File: src/rtl/pwm_pkg.sv
// Shared definitions for the PWM command path: duty width, ramp FSM states
// and a counter-width helper used by the strobe prescalers.
package pwm_pkg;

    localparam int DUTY_W = 7;

    typedef enum logic [1:0] {
        RUN  = 2'd0,
        DOWN = 2'd1,
        DEAD = 2'd2
    } ramp_state_e;

    // A terminal count of 1 still needs a one-bit register.
    function automatic int cnt_width(input int tc);
        return (tc > 1) ? $clog2(tc) : 1;
    endfunction

endpackage

File: src/rtl/e_prescaler.sv
// Counts period strobes from 0 to TC-1 and wraps; tick marks the strobe that
// lands on the terminal count. Used for both the ramp and dead-time counters.
module e_prescaler
    import pwm_pkg::*;
#(
    parameter  int TC = 4,
    localparam int CW = cnt_width(TC)
) (
    input  logic clk,
    input  logic rst,
    input  logic clr,
    input  logic en,
    input  logic e,
    output logic tick
);

    localparam logic [CW-1:0] LAST = CW'(TC - 1);

    logic [CW-1:0] cnt_q;
    logic [CW-1:0] cnt_d;

    // Next count and terminal-strobe detect; clear has priority over counting.
    always_comb begin
        cnt_d = cnt_q;
        tick  = en & e & (cnt_q == LAST);
        if (clr) begin
            cnt_d = '0;
        end else if (en && e) begin
            if (cnt_q == LAST) begin
                cnt_d = '0;
            end else begin
                cnt_d = cnt_q + 1'b1;
            end
        end else begin
            cnt_d = cnt_q;
        end
    end

    // Count register.
    always_ff @(posedge clk) begin
        if (rst) begin
            cnt_q <= '0;
        end else begin
            cnt_q <= cnt_d;
        end
    end

endmodule

File: src/rtl/duty_ramp_ctrl.sv
// Rate-limited duty command for the PWM CCR input. Duty moves by STEP once per
// PERIODS_PER_STEP period strobes; a direction reversal ramps to zero and holds
// a dead interval before the bridge direction flips.
module duty_ramp_ctrl
    import pwm_pkg::*;
#(
    parameter int W                = DUTY_W,
    parameter int STEP             = 1,
    parameter int PERIODS_PER_STEP = 4,
    parameter int DEAD_PERIODS     = 8
) (
    input  logic         CLK,
    input  logic         RST,
    input  logic         E,
    input  logic [W-1:0] TARGET,
    input  logic         DIR_REQ,
    output logic [W-1:0] DUTY,
    output logic         DIR,
    output logic         BUSY
);

    localparam logic [W:0] STEP_X = (W + 1)'(STEP);

    // One ramp move toward goal; the extra bit keeps the clamp test from wrapping.
    function automatic logic [W-1:0] ramp_toward(input logic [W-1:0] cur,
                                                 input logic [W-1:0] goal);
        logic [W:0]   cur_x;
        logic [W:0]   goal_x;
        logic [W-1:0] res;
        cur_x  = {1'b0, cur};
        goal_x = {1'b0, goal};
        res    = cur;
        if (cur_x < goal_x) begin
            if ((cur_x + STEP_X) >= goal_x) begin
                res = goal;
            end else begin
                res = cur + STEP_X[W-1:0];
            end
        end else if (cur_x > goal_x) begin
            if ((goal_x + STEP_X) >= cur_x) begin
                res = goal;
            end else begin
                res = cur - STEP_X[W-1:0];
            end
        end else begin
            res = cur;
        end
        return res;
    endfunction

    ramp_state_e  state_q;
    ramp_state_e  state_d;
    logic [W-1:0] duty_q;
    logic [W-1:0] duty_d;
    logic         dir_q;
    logic         dir_d;

    logic         rev_req;
    logic         ramp_tick;
    logic         dead_tick;
    logic         pre_en;
    logic         pre_clr;
    logic         dead_en;
    logic         dead_clr;

    assign rev_req  = (DIR_REQ != dir_q);
    assign pre_en   = (state_q != DEAD);
    assign pre_clr  = (state_q != DEAD) && (state_d == DEAD);
    assign dead_en  = (state_q == DEAD);
    assign dead_clr = (state_q != DEAD);

    e_prescaler #(.TC(PERIODS_PER_STEP)) u_ramp_pre (
        .clk  (CLK),
        .rst  (RST),
        .clr  (pre_clr),
        .en   (pre_en),
        .e    (E),
        .tick (ramp_tick)
    );

    e_prescaler #(.TC(DEAD_PERIODS)) u_dead_cnt (
        .clk  (CLK),
        .rst  (RST),
        .clr  (dead_clr),
        .en   (dead_en),
        .e    (E),
        .tick (dead_tick)
    );

    // Next-state, duty and direction; the reversal-abort check outranks the dead timeout.
    always_comb begin
        state_d = state_q;
        duty_d  = duty_q;
        dir_d   = dir_q;
        case (state_q)
            RUN: begin
                if (ramp_tick) begin
                    duty_d = ramp_toward(duty_q, TARGET);
                end else begin
                    duty_d = duty_q;
                end
                if (rev_req) begin
                    state_d = (duty_q != {W{1'b0}}) ? DOWN : DEAD;
                end else begin
                    state_d = RUN;
                end
            end
            DOWN: begin
                if (ramp_tick) begin
                    duty_d = ramp_toward(duty_q, {W{1'b0}});
                end else begin
                    duty_d = duty_q;
                end
                if (!rev_req) begin
                    state_d = RUN;
                end else if (duty_q == {W{1'b0}}) begin
                    state_d = DEAD;
                end else begin
                    state_d = DOWN;
                end
            end
            DEAD: begin
                duty_d = '0;
                if (!rev_req) begin
                    state_d = RUN;
                end else if (dead_tick) begin
                    dir_d   = ~dir_q;
                    state_d = RUN;
                end else begin
                    state_d = DEAD;
                end
            end
            default: begin
                state_d = RUN;
                duty_d  = '0;
            end
        endcase
    end

    // State, duty and direction registers.
    always_ff @(posedge CLK) begin
        if (RST) begin
            state_q <= RUN;
            duty_q  <= '0;
            dir_q   <= 1'b0;
        end else begin
            state_q <= state_d;
            duty_q  <= duty_d;
            dir_q   <= dir_d;
        end
    end

    assign DUTY = duty_q;
    assign DIR  = dir_q;
    assign BUSY = (state_q != RUN) | (duty_q != TARGET);

endmodule

File: config.mk
export PLATFORM = ihp-sg13g2
export DESIGN_NAME = duty_ramp_ctrl
export DESIGN_NICKNAME = d
export VERILOG_FILES = /design/src/rtl/pwm_pkg.sv /design/src/rtl/e_prescaler.sv /design/src/rtl/duty_ramp_ctrl.sv
export SDC_FILE = /design/constraint.sdc
export NUM_CORES = 1
export LEC_CHECK = 0
export BUFFER_PORTS_ARGS = -buffer_cell sg13g2_buf_2
export CAP_MARGIN = 20
export CORE_MARGIN = 35
export CORE_UTILIZATION = 45
export DETAILED_ROUTE_END_ITERATION = 10
export GPL_ROUTABILITY_DRIVEN = 0
export PLACE_DENSITY = 0.6
export SKIP_LAST_GASP = 1
export SYNTH_ARGS = -nofsm -noshare
export SYNTH_HDL_FRONTEND = slang
export SYNTH_SLANG_ARGS = --single-unit
File: constraint.sdc
create_clock -name CLK -period 3.1 [get_ports CLK]
set_input_delay 0.62 -clock CLK [delete_from_list [all_inputs] [get_ports CLK]]
set_output_delay 0.62 -clock CLK [all_outputs]
set_load 0.03 [all_outputs]
# Word-level counts from Yosys, hierarchy flattened
# Index checks and enable logic that the tools add are counted.
[totals] reg_bits=15 latch_bits=0 ramBits=0 mem_bits_ro=0 input_bits=11 output_inout_bits=9 wordCells=64 n_memories=0
[op_classes] n_addsub=6 multipliers=0 div=0 order_cmp=6 n_eq_ne=12 shifts=0 mux=18 bitwise=6 n_reduce_logical=11
[op_table] op="$mux W7" count=8
[op_table] op="$add A7 B1 Y8 const B" count=2
[op_table] op="$ge A8 B7 Y1" count=2
[op_table] op="$mux W2" count=7
[op_table] op="$pmux W7 S2" count=1
[op_table] op="$ne A2 B2 Y1 const B" count=4
[op_table] op="$add A7 B1 Y7 const B" count=1
[op_table] op="$ge A1 B7 Y1 const A" count=1
[op_table] op="$gt A7 B1 Y1 const B" count=1
[op_table] op="$gt A7 B7 Y1" count=1
[op_table] op="$logic_not A7 Y1" count=1
[op_table] op="$lt A7 B7 Y1" count=1
[op_table] op="$ne A7 B7 Y1" count=1
[op_table] op="$reduce_bool A7 Y1" count=1
[op_table] op="$sub A7 B1 Y7 const B" count=1
[op_table] op="$eq A2 B2 Y1 const B" count=3
[op_table] op="$pmux W2 S3" count=1
[op_table] op="$and A1 B1 Y1" count=4
[op_table] op="$reduce_and A4 Y1" count=1
[op_table] op="$reduce_or A2 Y1" count=2
[op_table] op="$add A3 B1 Y3 const B" count=1
[op_table] op="$eq A3 B3 Y1 const B" count=1
[op_table] op="$logic_and A1 B1 Y1" count=3
[op_table] op="$mux W3" count=1
[op_table] op="9 further kinds" count=9

# Logic depth before layout (Yosys ltp)
# Gate-level depths: netlist of the first run.
[logic_depth] ltp_word=9 ltp_mapped=11 ltp_nobuf=9

# By module
# A second synthesis of the first run with hierarchy kept.
[unflattened] cells_unflattened=275 hier_area_um2=3430.9
[by_module_without_submodules] mod="duty_ramp_ctrl" n_inst=1 cells_per_inst=250 area_each_um2=2977.3 seq_area_each_um2=489.9
[by_module_without_submodules] mod="e_prescaler at u_dead_cnt" n_inst=1 cells_per_inst=14 area_each_um2=264.9 seq_area_each_um2=147.0
[by_module_without_submodules] mod="e_prescaler at u_ramp_pre" n_inst=1 cells_per_inst=11 area_each_um2=188.7 seq_area_each_um2=98.0

# Worst setup path before layout of the first run
# Ideal clock, no wire load.
[synth_timing] path_type="input to register" start="in TARGET[5]" end="reg duty_q[4] (netlist: DUTY[4])" setup_time_ps=138 arrival_time_ps=1797 t_required_ps=2962 slack_ps=1165 path_stages=8 path_buffers=1 cell_sequence="nand2b_1 > nand4_1 > nor4_1 > nand4_1 > o21ai_1 > buf_2 > o21ai_1 > a221oi_1"
[synth_via] elab_chain_cells=7 word_cells_on_any_way=13 classes_between="add/sub (1); order compare (4); eq/ne (1); mux (6); reduce/logical (1)"
[synth_lines] item="from (decl)" line="duty_ramp_ctrl.sv:15" rtl="input logic [W-1:0] TARGET,"
[synth_lines] item="$add A7 B1 Y8" line="duty_ramp_ctrl.sv:40" rtl="if ((goal_x + STEP_X) >= cur_x) begin"
[synth_lines] item="$ge A8 B7 Y1" line="duty_ramp_ctrl.sv:40"
[synth_lines] item="$mux W7" line="duty_ramp_ctrl.sv:40"
[synth_lines] item="$mux W7" line="duty_ramp_ctrl.sv:39" rtl="end else if (cur_x > goal_x) begin"
[synth_lines] item="$mux W7" line="duty_ramp_ctrl.sv:33" rtl="if (cur_x < goal_x) begin"
[synth_lines] item="$mux W7" line="duty_ramp_ctrl.sv:97" rtl="if (ramp_tick) begin"
[synth_lines] item="$pmux W7 S2" line="duty_ramp_ctrl.sv:95" rtl="case (state_q)"
[synth_lines] item="to (signal assigned)" line="duty_ramp_ctrl.sv:148" rtl="duty_q <= duty_d;"
[synth_lines] item="to (decl)" line="duty_ramp_ctrl.sv:53" rtl="logic [W-1:0] duty_q;"
# Several ways; a longest one is shown, not always the timed one. The select of a mux whose other input is x is not followed.
# A chain may end at the register's enable or synchronous reset.

# Final worst setup path of the first run
[layout_timing] start="reg duty_q[0] (netlist: DUTY[0])" end="reg duty_q[2] (netlist: DUTY[2])"
[layout_via] elab_chain_cells=6 word_cells_on_any_way=21 classes_between="add/sub (3); order compare (6); eq/ne (2); mux (9); reduce/logical (1)"
[layout_lines] item="$add A7 B1 Y8, or another cell as far along" line="duty_ramp_ctrl.sv:34" rtl="if ((cur_x + STEP_X) >= goal_x) begin"
[layout_lines] item="$ge A8 B7 Y1 / $mux W7 (equally long branches)" line="duty_ramp_ctrl.sv:34, duty_ramp_ctrl.sv:40"
[layout_lines] item="$mux W7 (on tied branches)" line="duty_ramp_ctrl.sv:34, duty_ramp_ctrl.sv:39"
[layout_lines] item="$mux W7" line="duty_ramp_ctrl.sv:33"
[layout_lines] item="$mux W7" line="duty_ramp_ctrl.sv:97"
[layout_lines] item="$pmux W7 S2" line="duty_ramp_ctrl.sv:95"
# Several ways; a longest one is shown, not always the timed one. The select of a mux whose other input is x is not followed.

==> results of run 1 <==
-- cell families (layout without fill, tap and decap cells) --
family	Yosys count	after routing	synth area share, %
DFF	15	15	24.9
xor gates and xnor gates	14	14	6.89
AOI/OAI and AO/OA	55	55	19.7
buffers and inverters	23	47	6.89
and+or+nand+nor	125	125	38.8
muxes	4	4	2.46
other	1	15	0.246
-- worst max-delay path, stage by stage, from the launching register on --
cell	delay [ns]
dfrbpq_1	0.27
nand4_1	0.41
o21ai_1	0.17
and3_1	0.17
nor3_2	0.05
nor2b_1	0.08
a221oi_1	0.35
buf_1	0.23
a21o_1	0.14
a221oi_1	0.07
a221oi_1	0.16
-- worst min path at each step --
| stage | startpoint | endpoint | depth (start not counted) |
|---|---|---|---|
| final | u_dead_cnt.cnt_q[0]$_SDFFE_PP0P_ | u_dead_cnt.cnt_q[0]$_SDFFE_PP0P_ | 2 |
| after global placement | u_dead_cnt.cnt_q[0]$_SDFFE_PP0P_ | u_dead_cnt.cnt_q[0]$_SDFFE_PP0P_ | 2 |
| after global routing | u_dead_cnt.cnt_q[0]$_SDFFE_PP0P_ | u_dead_cnt.cnt_q[0]$_SDFFE_PP0P_ | 2 |
| after CTS | u_dead_cnt.cnt_q[0]$_SDFFE_PP0P_ | u_dead_cnt.cnt_q[0]$_SDFFE_PP0P_ | 2 |
| after floorplan | u_dead_cnt.cnt_q[0]$_SDFFE_PP0P_ | u_dead_cnt.cnt_q[0]$_SDFFE_PP0P_ | 2 |
| after detailed placement | u_dead_cnt.cnt_q[0]$_SDFFE_PP0P_ | u_dead_cnt.cnt_q[0]$_SDFFE_PP0P_ | 2 |
-- final cells by class --
class / count / area share (%)
inverter: 11 / 1.85
timing repair buffer: 30 / 7.79
clock inverter: 1 / 0.168
tie: 15 / 3.36
clock buffer: 5 / 2.24
sequential: 15 / 22.7
multi-input combinational: 198 / 61.9
-- state kept, by name, summed over array words and instances (netlist names) --
| signal | count |
|---|---|
| u_dead_cnt.cnt_q | 3 |
| state_q | 2 |
| DUTY | 7 |
| DIR | 1 |
| u_ramp_pre.cnt_q | 2 |
-- through the flow --
stage,cells,hold slack [ns],area [µm²],power (mW)
final,275,0.321,3240,0.708
after global routing,275,0.333,3240,0.755
after CTS,275,0.324,3240,0.710
after detailed placement,269,0.311,3160,0.603
after global placement,269,0.319,3160,0.604
after floorplan,251,0.300,3050,0.538
-- power by group through the flow --
| stage | Clock, mW | Sequential, mW | Combinational [mW] |
|---|---|---|---|
| finish | 0.105 | 0.320 | 0.283 |
| global route | 0.118 | 0.323 | 0.313 |
| CTS | 0.109 | 0.321 | 0.280 |
| detailed placement | 0 | 0.323 | 0.279 |
| global placement | 0 | 0.323 | 0.281 |
| floorplan | 0 | 0.325 | 0.213 |
-- per-layer routing --
| metal | GRT usage (%) | vias to the layer above | share of wire [%] |
|---|---|---|---|
| Metal5 | 0 | - | 0 |
| Metal3 | 6.89 | 33 | 48 |
| Metal2 | 8.54 | 752 | 50 |
| Metal1 | - | 905 | - |
| Metal4 | 0 | 0 | 2.2 |
-- cells in the final DEF, fill, tap and decap left out, types with 5 or more instances in the layout --
cell	count
nand3_1	7
o21ai_1	21
dfrbpq_1	15
buf_2	19
xnor2_1	8
nand2_1	18
nor2_1	20
a221oi_1	7
nor4_1	8
buf_1	11
a21o_1	8
tiehi	15
a22oi_1	6
nand2b_1	10
nand3b_1	5
nor2b_1	15
buf_4	5
and2_1	11
xor2_1	6
a21oi_1	12
inv_1	12
nor3_1	14
==> out/metrics.yaml, run 1 <==
outcome:
  outcome: "completed"
die:
  io_pins: 20
  fp.dieW_um: 151
  row_count: 20
  dieArea_mm2: 0.0228
  taps: 0
  core-area_mm2: 0.00610
  start_util_pct: 48.4
  die_y_um: 151
global_route:
  grt_pass1_wl_um: 10100
  antenna_found_initial: 0
  grt_max_degree: 9
  gr-total-overflow: 0
  grt_pass1_vias: 1718
  globalRouteTotalUtil_pct: 3.82
layout:
  fillCellCount: 381
  n_antenna_cell: 0
  utilization_pct: 53.1
  drive_gt1_share_pct: 9.45
  final_nets: 287
  regArea_um2: 735
  multi_input_area_mm2: 0.00200
  flow.area_growth_from_synthesis_pct: 9.78
yosys:
  syn_inst: 237
  synthFlopType: "dfrbpq_1"
  syn-mean-instance-area_um2: 12.4
  syn_area_mm2: 0.00295
  yosysMostFrequentCell: "o21ai_1"
  ys_top_cells_by_count: "o21ai_1 (21), nor2_1 (20), nand2_1 (18)"
  ys_seq_elements: 15
  synth_seq_area_share_pct: 24.9
  synthTopCellsByArea: "dfrbpq_1 (25%), o21ai_1 (6.5%), nor2_1 (4.9%), nor2b_1 (4.6%), nand2_1 (4.4%)"
  yosys_warnings: 1
  ys_types: 32
  yosys.area.top_type: "dfrbpq_1"
  synth_top_area_share_pct: 24.9
clocking:
  clkSlewWorstSetupHoldPaths_ns: 0.04
  clock_latency_ns: 0.18
  cts_buffer_depth: 2
  cts_sinks: 15
  cts_buffers: 5
  cts-hold-fix-buffers: 0
  cts-root-buf: "buf_4"
  h-tree-depth: 2
  cts_resized: 0
  cts_setup_buffers: 0
  cts_tree: "done"
sta:
  fin_crit_ns: 2.24
  clock_skew_ns: 0.00551
  layout_setup_ws_ns: 0.859
  tightest_slew_ns: 0.420
  setup_viol: 0
  drv_slew: 0
  rsz0062_at_grt: "false"
  drv_fanout: 0
  timing.slew.headroom_pct: 83.3
  max_freq_mhz: 446
  hold_violations: 0
  fin_crit_sh_pct: 72.3
  setup_tns_ns: 0
power_and_ir_drop:
  p_comb_share_pct: 39.9
  vdd_ir_drop_max_uv: 1590
  cellPowerDensity_mw_per_mm2: 219
  p_clk_share_pct: 14.9
  switchingPower_mw: 0.243
  leakage_nw: 187
  seqPwrFrac_pct: 45.2
  power.internal_mw: 0.465
  p_sw_share_pct: 34.4
placement:
  dp_hpwl_um: 5140
  port_buffers: 19
  dp_slack_ns: 0.722
detailed_routing:
  route.detailed.drc: 0
  vias_per_cell: 6.15
  vias: 1690
  routed_wl_um: 6340
  dr_wl_metal4_um: 141
  ant_nets: 0
  wl_per_cell_um: 23.1
  wl_metal3_um: 3050
  drtIter0Drc: 167
  drt_first_pass_iters: 4
  wl_metal2_um: 3150
critical_path:
  r2r-end: "DUTY[2]$_SDFFE_PP0P_"
  cp-start-kind: "register"
  cp.arrival_ns: 2.27
  cp-endpoint: "DUTY[2]$_SDFFE_PP0P_"
  reg2reg_slack_ns: 0.86
  crit_start: "DUTY[0]$_SDFFE_PP0P_"
  path_class: "register to register"
  cp_max_fo: 8
  r2r_start: "DUTY[0]$_SDFFE_PP0P_"
  critical_path_required_ns: 3.13
  reg2reg_depth: 10
  end_kind: "register"
run:
  drv_cap: 0
hold_path:
  min_path_type: "register to register"
No activity file was read; power rests on OpenSTA's default activity.
==> inputs of run 2 (changes only) <==
ABC_AREA = 1   (was default)
clock period = 2.1 ns   (was 3.1 ns; I/O delays follow)
==> run 2 against run 1 <==
First-iteration DRC count down 47%. Sequential share of layout area up 0.30 points. Core utilization decreased by 0.053 points. Synthesized area shrank 2.2%. Maximum frequency is 30% higher. Combinational power rose to 4.0 times the previous value. Cell count grew 9.8%. Critical path depth up 6. Power rose to 2.7 times the previous value. Die area is 1.2% lower. Clock power increased by 47%. Global-route usage is essentially flat. Critical path type unchanged.
==> out/metrics.yaml, run 2 <==
critical_path:
  slowest_delay_ns: 0.28
  reg2reg_slack_ns: 0.38
  cp.arrival_ns: 1.77
  crit_top_cell: "nand2_2"
  critical_path_required_ns: 2.15
  cp-start-kind: "register"
  crit_slowest_cell: "dfrbpq_1"
  crit_family: "simple AND/OR/NAND/NOR gates"
  path_class: "register to register"
  path_cells: "nand2_2, nor2_2, nand3_1, nand2_1, nand2_2, nand2_2, nand3_1, nor2_2, nand2_2, nand2_2, inv_2, nor2b_2, nand2_1, nand2_1, nand2_1, a21oi_1"
  crit_buf_inv: 1
  cp_max_fo: 8
  end_kind: "register"
layout:
  drive_gt1_share_pct: 18.9
  flow.area_growth_from_synthesis_pct: 10.8
  largest_reg_flops: 7
  final_nets: 314
  final_common_cell: "nand2_1"
  n_antenna_cell: 0
  mostFrequentLayoutCells: "nand2_1 (62), inv_1 (36), nor2_1 (30), buf_2 (20), a21oi_1 (18)"
clocking:
  cts_buffers: 5
  cts_setup_buffers: 0
  clock_latency_ns: 0.18
  cts_tree: "done"
  cts-hold-fix-buffers: 0
  cts_resized: 0
  cts_sinks: 15
  clkSlewWorstSetupHoldPaths_ns: 0.03
  cts_buffer_depth: 2
  cts-root-buf: "buf_4"
  h-tree-depth: 2
detailed_routing:
  wl_metal2_um: 2970
  ant_nets: 0
  vias: 1665
  route.detailed.drc: 0
  wl_metal3_um: 3240
  drt_first_pass_iters: 4
  dr_wl_metal4_um: 51
  drtIter0Drc: 89
  vias_per_cell: 5.51
  wl_per_cell_um: 20.7
  routed_wl_um: 6260
power_and_ir_drop:
  leakage_nw: 185
  cellPowerDensity_mw_per_mm2: 597
  vdd_ir_drop_max_uv: 6980
sta:
  clock_skew_ns: 0.00366
  fin_crit_ns: 1.72
  setup_tns_ns: 0
  hold_violations: 0
  setup_viol: 0
  timing.hold.ws_ns: 0.309
  fin_crit_sh_pct: 82.0
  layout_setup_ws_ns: 0.378
  rsz0062_at_grt: "false"
  drv_slew: 0
  max_freq_mhz: 581
  timing.slew.headroom_pct: 87.2
  drv_fanout: 0
  tightest_slew_ns: 0.322
global_route:
  antenna_found_initial: 0
  grt_pass1_vias: 1734
  grt_max_degree: 9
  gr-total-overflow: 0
  grt_pass1_wl_um: 9770
  globalRouteTotalUtil_pct: 3.81
yosys:
  syn-mean-instance-area_um2: 10.9
  yosys_warnings: 1
  syn_inst: 264
  yosys.area.top_type: "dfrbpq_1"
  synthTopCellsByArea: "dfrbpq_1 (25%), nand2_1 (16%), nor2_1 (7.6%), inv_1 (6.6%), a21oi_1 (5.7%)"
  ys_seq_elements: 15
  synth_top_area_share_pct: 25.5
  yosysMostFrequentCell: "nand2_1"
  synthFlopType: "dfrbpq_1"
  ys_types: 27
  synth_seq_area_share_pct: 25.5
  ys_top_cells_by_count: "nand2_1 (62), inv_1 (35), nor2_1 (30)"
  syn_area_mm2: 0.00288
die:
  die_y_um: 150
  start_util_pct: 47.9
  dieArea_mm2: 0.0225
  core-area_mm2: 0.00602
  row_count: 20
  io_pins: 20
  taps: 0
  fp.dieW_um: 150
hold_path:
  min_path_type: "register to register"
outcome:
  outcome: "completed"
run:
  drv_cap: 0
placement:
  dp_slack_ns: 0.313
  port_buffers: 19
  dp_hpwl_um: 5350
==> run 2: layout make-up <==
| class | instances | area, µm² |
|---|---|---|
| clock buffer | 5 | 72.6 |
| clock inverter | 1 | 5.44 |
| fill | 384 | 2830 |
| inverter | 40 | 238 |
| multi-input combinational | 203 | 1830 |
| sequential | 15 | 735 |
| tie | 15 | 109 |
| timing repair buffer | 23 | 203 |
==> run 2: report_power, final <==
part	internal [mW]	total, mW	switching (mW)
combinational	0.383	1.13	0.752
clock	0.0884	0.154	0.0657
sequential	0.522	0.618	0.0959
total	0.993	1.91	0.914
==> run 2: cell families (layout without fill, tap and decap cells) <==
family / after synthesis / in the layout / synth area share [%]
AOI/OAI and AO/OA: 41 / 41 / 14.0
xor gates and xnor gates: 12 / 12 / 6.04
buffers and inverters: 45 / 69 / 10.7
DFF: 15 / 15 / 25.5
other: 1 / 15 / 0.252
and+or+nand+nor: 150 / 150 / 43.5
==> run 2: per-layer routing <==
layer   GRT usage (%)  up-vias  part of all wire, %
Metal5              0        -                    0
Metal2           8.05      741                   47
Metal4              0        0                 0.81
Metal1              -      908                    -
Metal3           7.25       16                   52
==> run 2: path summary, 6_finish.rpt <==
path | from | end | cells past startpoint
worst max-delay path | DUTY[1]$_SDFFE_PP0P_ | DUTY[2]$_SDFFE_PP0P_ | 16
worst min register to register | DIR$_SDFFE_PP0P_ | DIR$_SDFFE_PP0P_ | 2
worst max register to register | DUTY[1]$_SDFFE_PP0P_ | DUTY[2]$_SDFFE_PP0P_ | 16
worst min-delay path | DIR$_SDFFE_PP0P_ | DIR$_SDFFE_PP0P_ | 2
==> run 2: worst min-delay path, stage by stage (launching register included) <==
cell and delay (ns):
dfrbpq_1 0.19, inv_1 0.04, a21oi_1 0.05
==> run 2: through the flow <==
| stage | power [mW] | cells | utilization (%) | area (µm²) |
|---|---|---|---|---|
| 6_report | 1.91 | 302 | 53.0 | 3200 |
| 5_1_grt | 2.06 | 302 | 53.0 | 3200 |
| 4_1_cts | 1.91 | 302 | 53.0 | 3200 |
| 3_5_place_dp | 1.75 | 296 | 51.7 | 3120 |
| 3_3_place_gp | 1.76 | 296 | 51.7 | 3120 |
| 2_1_floorplan | 1.49 | 278 | - | 2980 |
